File: src/rtl/renode_irq_conditioner.sv
// Per-line interrupt conditioning: polarity correction, glitch filter, level/edge
// latching with missed-edge tracking, and a registered mask stage.
module renode_irq_conditioner #(
    parameter int                         InterruptsCount = 1,
    parameter int                         FilterCycles    = 2,
    parameter logic [InterruptsCount-1:0] EdgeMask        = '0,
    parameter logic [InterruptsCount-1:0] ActiveLowMask   = '0
) (
    input  logic                       clk,
    input  logic                       rst,
    input  logic [InterruptsCount-1:0] irq_sources,
    input  logic [InterruptsCount-1:0] irq_mask,
    input  logic [InterruptsCount-1:0] irq_clear,
    output logic [InterruptsCount-1:0] interrupts,
    output logic [InterruptsCount-1:0] pending,
    output logic [InterruptsCount-1:0] missed
);

    localparam int                    CntWidth = $clog2(FilterCycles + 1);
    localparam logic [CntWidth-1:0]   CntLast  = CntWidth'(FilterCycles);
    localparam logic [CntWidth-1:0]   CntOne   = CntWidth'(1);

    generate
        for (genvar gi = 0; gi < InterruptsCount; gi++) begin : g_line
            logic [CntWidth-1:0] cnt_reg;
            logic [CntWidth-1:0] cnt_next;
            logic                filt_reg;
            logic                filt_next;
            logic                filt_d_reg;
            logic                irq_reg;
            logic                src;
            logic                pend;

            assign src = irq_sources[gi] ^ ActiveLowMask[gi];

            // The count never exceeds FilterCycles: it commits and clears on that sample.
            always_comb begin
                cnt_next  = '0;
                filt_next = filt_reg;
                if (src != filt_reg) begin
                    if (cnt_reg + CntOne == CntLast) begin
                        filt_next = src;
                    end else begin
                        cnt_next = cnt_reg + CntOne;
                    end
                end
            end

            always_ff @(posedge clk) begin
                if (rst) begin
                    cnt_reg    <= '0;
                    filt_reg   <= 1'b0;
                    filt_d_reg <= 1'b0;
                    irq_reg    <= 1'b0;
                end else begin
                    cnt_reg    <= cnt_next;
                    filt_reg   <= filt_next;
                    filt_d_reg <= filt_reg;
                    irq_reg    <= pend & irq_mask[gi];
                end
            end

            if (EdgeMask[gi]) begin : g_edge
                logic pend_reg;
                logic missed_reg;
                logic rise;

                assign rise = filt_reg & ~filt_d_reg;

                // A rise landing together with a clear re-arms the latch but is not a miss.
                always_ff @(posedge clk) begin
                    if (rst) begin
                        pend_reg   <= 1'b0;
                        missed_reg <= 1'b0;
                    end else begin
                        pend_reg   <= rise | (pend_reg & ~irq_clear[gi]);
                        missed_reg <= (rise & pend_reg & ~irq_clear[gi]) |
                                      (missed_reg & ~irq_clear[gi]);
                    end
                end

                assign pend       = pend_reg;
                assign missed[gi] = missed_reg;
            end else begin : g_level
                logic unused_clear;

                assign unused_clear = irq_clear[gi];
                assign pend         = filt_d_reg;
                assign missed[gi]   = 1'b0;
            end

            assign pending[gi]    = pend;
            assign interrupts[gi] = irq_reg;
        end
    endgenerate

endmodule

File: config.mk
export PLATFORM = ihp-sg13g2
export DESIGN_NAME = renode_irq_conditioner
export DESIGN_NICKNAME = d
export VERILOG_FILES = /design/src/rtl/renode_irq_conditioner.sv
export SDC_FILE = /design/constraint.sdc
export NUM_CORES = 1
export LEC_CHECK = 0
export ABC_AREA = 1
export BUFFER_PORTS_ARGS = -buffer_cell sg13g2_buf_2
export CORE_AREA = 18 18 81 84
export DETAILED_ROUTE_END_ITERATION = 12
export DIE_AREA = 0 0 99 102
export SETUP_SLACK_MARGIN = 0.2
export SYNTH_ARGS = -nofsm -noshare
export SYNTH_HDL_FRONTEND = slang
export SYNTH_SLANG_ARGS = --single-unit
File: constraint.sdc
create_clock -name clk -period 0.8 [get_ports clk]
set_clock_uncertainty 0.05 [all_clocks]
set_input_delay 0 -clock clk [delete_from_list [all_inputs] [get_ports clk]]
set_output_delay 0 -clock clk [all_outputs]
set_load 0.05 [all_outputs]
; ---- Word-level counts from Yosys, hierarchy flattened
; Cells that the tools add are included.
[op_classes]
reduce_logical = 2
eq_ne = 2
add_sub_neg = 1
n_bitwise = 2
[op_table]
columns = op, n
row1 = 3-bit OR reduction, 1
row2 = 2-bit by 1-bit adder with 2-bit output (second input constant), 1
row3 = 2-bit equality test (second input constant), 1
row4 = 2-bit AND reduction, 1
row5 = 1-bit bitwise AND, 1
row6 = 1-bit inequality test, 1
row7 = 1-bit NOT, 1
[totals]
inputBits = 5
regBits = 5
output_inout_bits = 3
wordCells = 11

; ---- Longest topological paths before layout
[logic_depth]
word_depth = 3
ltp_mapped = 5
mapped_depth_nobuf = 5

; ---- Worst setup path before layout
; Ideal clock, no wire load.
[synth_path]
kind = register to register
startpoint = register g_line[0].filt_d_reg, in the netlist pending
endpoint = register g_line[0].irq_reg, in the netlist interrupts
path_stages_with_launch = 2
arrival_ps = 458
setup_time_ps = 119
required_ps = 631
n_path_buf = 0
path_slack_ps = 173
period_less_slack_ps = 627
path_cell_list = dfrbpq_1 -> and3_1
[synth_via]
elab_chain_cells = 1
[synth_rtl]
columns = item, line
row1 = from (decl), 29  ; logic filt_d_reg;
row2 = from (signal assigned), 58  ; filt_d_reg <= filt_reg;
row3 = 1-bit bitwise AND, 59  ; irq_reg <= pend & irq_mask[gi];
row4 = to (signal assigned), 59
row5 = to (decl), 30  ; logic irq_reg;
; Every way passes these cells.
; A chain may end at the register's enable or synchronous reset.

; ---- Worst setup path in the final report
[layout_path]
startpoint = register g_line[0].cnt_reg[1]
endpoint = register g_line[0].cnt_reg[1]
[layout_via]
elab_chain_cells = 3
[layout_rtl]
columns = item, line
row1 = from (decl), 25  ; logic [CntWidth-1:0] cnt_reg;
row2 = from (signal assigned), 56  ; cnt_reg <= cnt_next;
row3 = 2-bit by 1-bit adder with 2-bit output (*), "41, 44"
row4 = 2-bit equality test, 41  ; if (cnt_reg + CntOne == CntLast) begin
row5 = 3-bit OR reduction (no line), -
; Every way passes the cells marked *; elsewhere a longest branch is shown, timed or not.

==> impl_metrics.tcl <==
set metrics [dict create \
    status "completed" \
    synth.avg_cell_area_sq_um 17.51 \
    gp_congestion 0.4519 \
    drt-initial-drc-count 1 \
    cp.required_ns 0.76 \
    cp_max_fo 3 \
    firstDrtPassIters 2 \
    tightestPinTransition_ns 0.1157 \
    routedWlPerCell_um 16.08 \
    grt_max_degree 4 \
    root_buffer "buf_2" \
    dieHeight_um 102 \
    synth_seq_cells 5 \
    clk_pin_slew_ns 0.04 \
    io_pins 8 \
    num_rows 17 \
    viasPerCell 4.270 \
    fmax_mhz 1705 \
    grt_pass1_vias 166 \
    powerDensity_mw_per_mm2 1034 \
    die_x_um 99 \
    tritoncts "done" \
    path_cells "inv_4, nand2_2, nand2_2, nor3_1" \
    critPathArrivalTime_ns 0.55 \
    portBuffers 5 \
    fin_crit_ns 0.5866 \
    ant_nets 0 \
    worst_slack_ns 0.2134 \
    report.final.slew_viol_count 0 \
    routed_wl_um 595 \
    final_layout_size_suffix_gt1_share_pct 43.24 \
    multiInputGateArea_sq_um 116.1 \
    dp_slack_ns 0.2155 \
    diodes 0 \
    crit_top_cell "nand2_2" \
    final_area_sq_um 544.3 \
    nWellTaps 0 \
    core_sq_mm 0.004010 \
    largest_reg_flops 2 \
    syn_area_sq_um 402.8 \
    start_util_pct 10.05 \
    hold_path_class "in -> reg" \
    clock_latency_ns 0.14 \
    synth_cell_type_count 14 \
    placed_area_sq_um 471.7 \
    hold_violations 0 \
    numCtsBuffers 3 \
    seqCellArea_sq_um 250.4 \
    synthToLayoutAreaGrowth_pct 35.14 \
    timing.max_cap.violations 0 \
    post-cts-setup-buffers 0 \
    nets 43 \
    dieArea_sq_mm 0.01010 \
    ys_warn_count 1 \
    path_class "reg -> reg" \
    slowest_delay_ns 0.20 \
    synthCells 23 \
    p_leak_nw 218.4 \
    clock_path_buffers 2 \
    ys_seq_area_share_pct 60.81 \
    cp-end-kind "flop" \
    cp-start-kind "flop" \
    irDropWorstVdd_v 0.003967 \
    rsz0062_at_grt "true" \
    fin_setup_tns_ns 0 \
    setup_viol 0 \
    drv_fanout 0 \
    antenna_found_initial 0 \
    max-slew-margin-rel_pct 95.39 \
    worst_hold_slack_ns 0.003851 \
    crit_slowest_cell "dfrbpq_2" \
    fillers 299 \
    fin_crit_sh_pct 73.33 \
    num_vias 158 \
    htreeDepth 1 \
    grt_pass1_wl_um 885 \
    clock-sinks 5 \
    drc_errors 0 \
    grt.overflow.total 0 \
    track_usage_pct 0.9491 \
]
worst max-delay path, delay by kind of cell (launching register included):
family | cells | cell delay, ns
flip-flops | 1 | 0.20
AND/OR/NAND/NOR | 3 | 0.18
buffers and inverters | 1 | 0.03
per-layer routing:
layer	wire length (um)	track usage, %
Metal2	359	2.586
Metal4	0	0
Metal5	0	0
Metal3	236	1.338
per-stage QoR:
stage                     power, mW  std cells  utilization (%)
after detailed placement     0.4194         31            11.76
after global routing         0.5877         37            13.57
after CTS                    0.5640         37            13.44
after floorplan              0.4069         27                -
after global placement       0.4184         31            11.76
final                        0.5627         37            13.57
power by group:
group	switching, mW	internal (mW)
Combinational	0.0330	0.0251
Sequential	0.00599	0.362
Clock	0.0595	0.0771
synthesized netlist by cell type, drive strengths merged:
master  number  area [sq um]
buf          1         7.258
inv          3         23.59
xnor2        1         14.52
dfrbpq       5         244.9
tiehi        1         7.258
and3         1         12.70
nand2b       1         9.072
nor2         3         21.77
tielo        1         7.258
nand2        4         36.29
nor3         2         18.14
area by class of cell:
| class | count | share of cell area (%) |
|---|---|---|
| multi-input combinational | 12 | 21.33 |
| inverter | 3 | 4.333 |
| tie | 6 | 8.000 |
| clock inverter | 1 | 1.000 |
| timing repair buffer | 7 | 14.33 |
| sequential | 5 | 46.00 |
| clock buffer | 3 | 5.000 |
cells by family (layout without fill, tap and decap cells):
group | after synthesis | in the layout | synth area share, %
other cells | 2 | 6 | 3.604
flops | 5 | 5 | 60.81
buf+inv | 4 | 14 | 7.658
xor+xnor | 1 | 1 | 3.604
simple gates | 11 | 11 | 24.32
path summary, 6_finish.rpt:
check,from,to,slack [ns],cells after the start
setup / recovery,g_line[0].cnt_reg[1],g_line[0].cnt_reg[1],0.21,4
hold / removal,rst,g_line[0].filt_reg,0.004,4
setup reg to reg,g_line[0].cnt_reg[1],g_line[0].cnt_reg[1],0.21,4
hold reg to reg,g_line[0].cnt_reg[0],g_line[0].cnt_reg[0],0.22,1
placed cells by master, fill, tap and decap left out:
cell           count
nand2_2            3
buf_2              8
nor2_1             3
nor3_1             2
xnor2_1            1
nand2b_1           1
tiehi              5
dfrbpq_1           2
dlygate4sd3_1      2
and3_1             1
inv_4              1
inv_1              2
tielo              1
nand2_1            1
dfrbpq_2           3
inv_2              1
timing repair:
item                                   4_1_cts  5_1_grt
gates cloned                                 0        0
hold buffers                                 2        0
endpoints found under the hold margin        2        0
resized for setup                            1        2
setup endpoints to repair                    1        2
pin swaps                                    0        0
No activity file was read; power rests on OpenSTA's default activity.
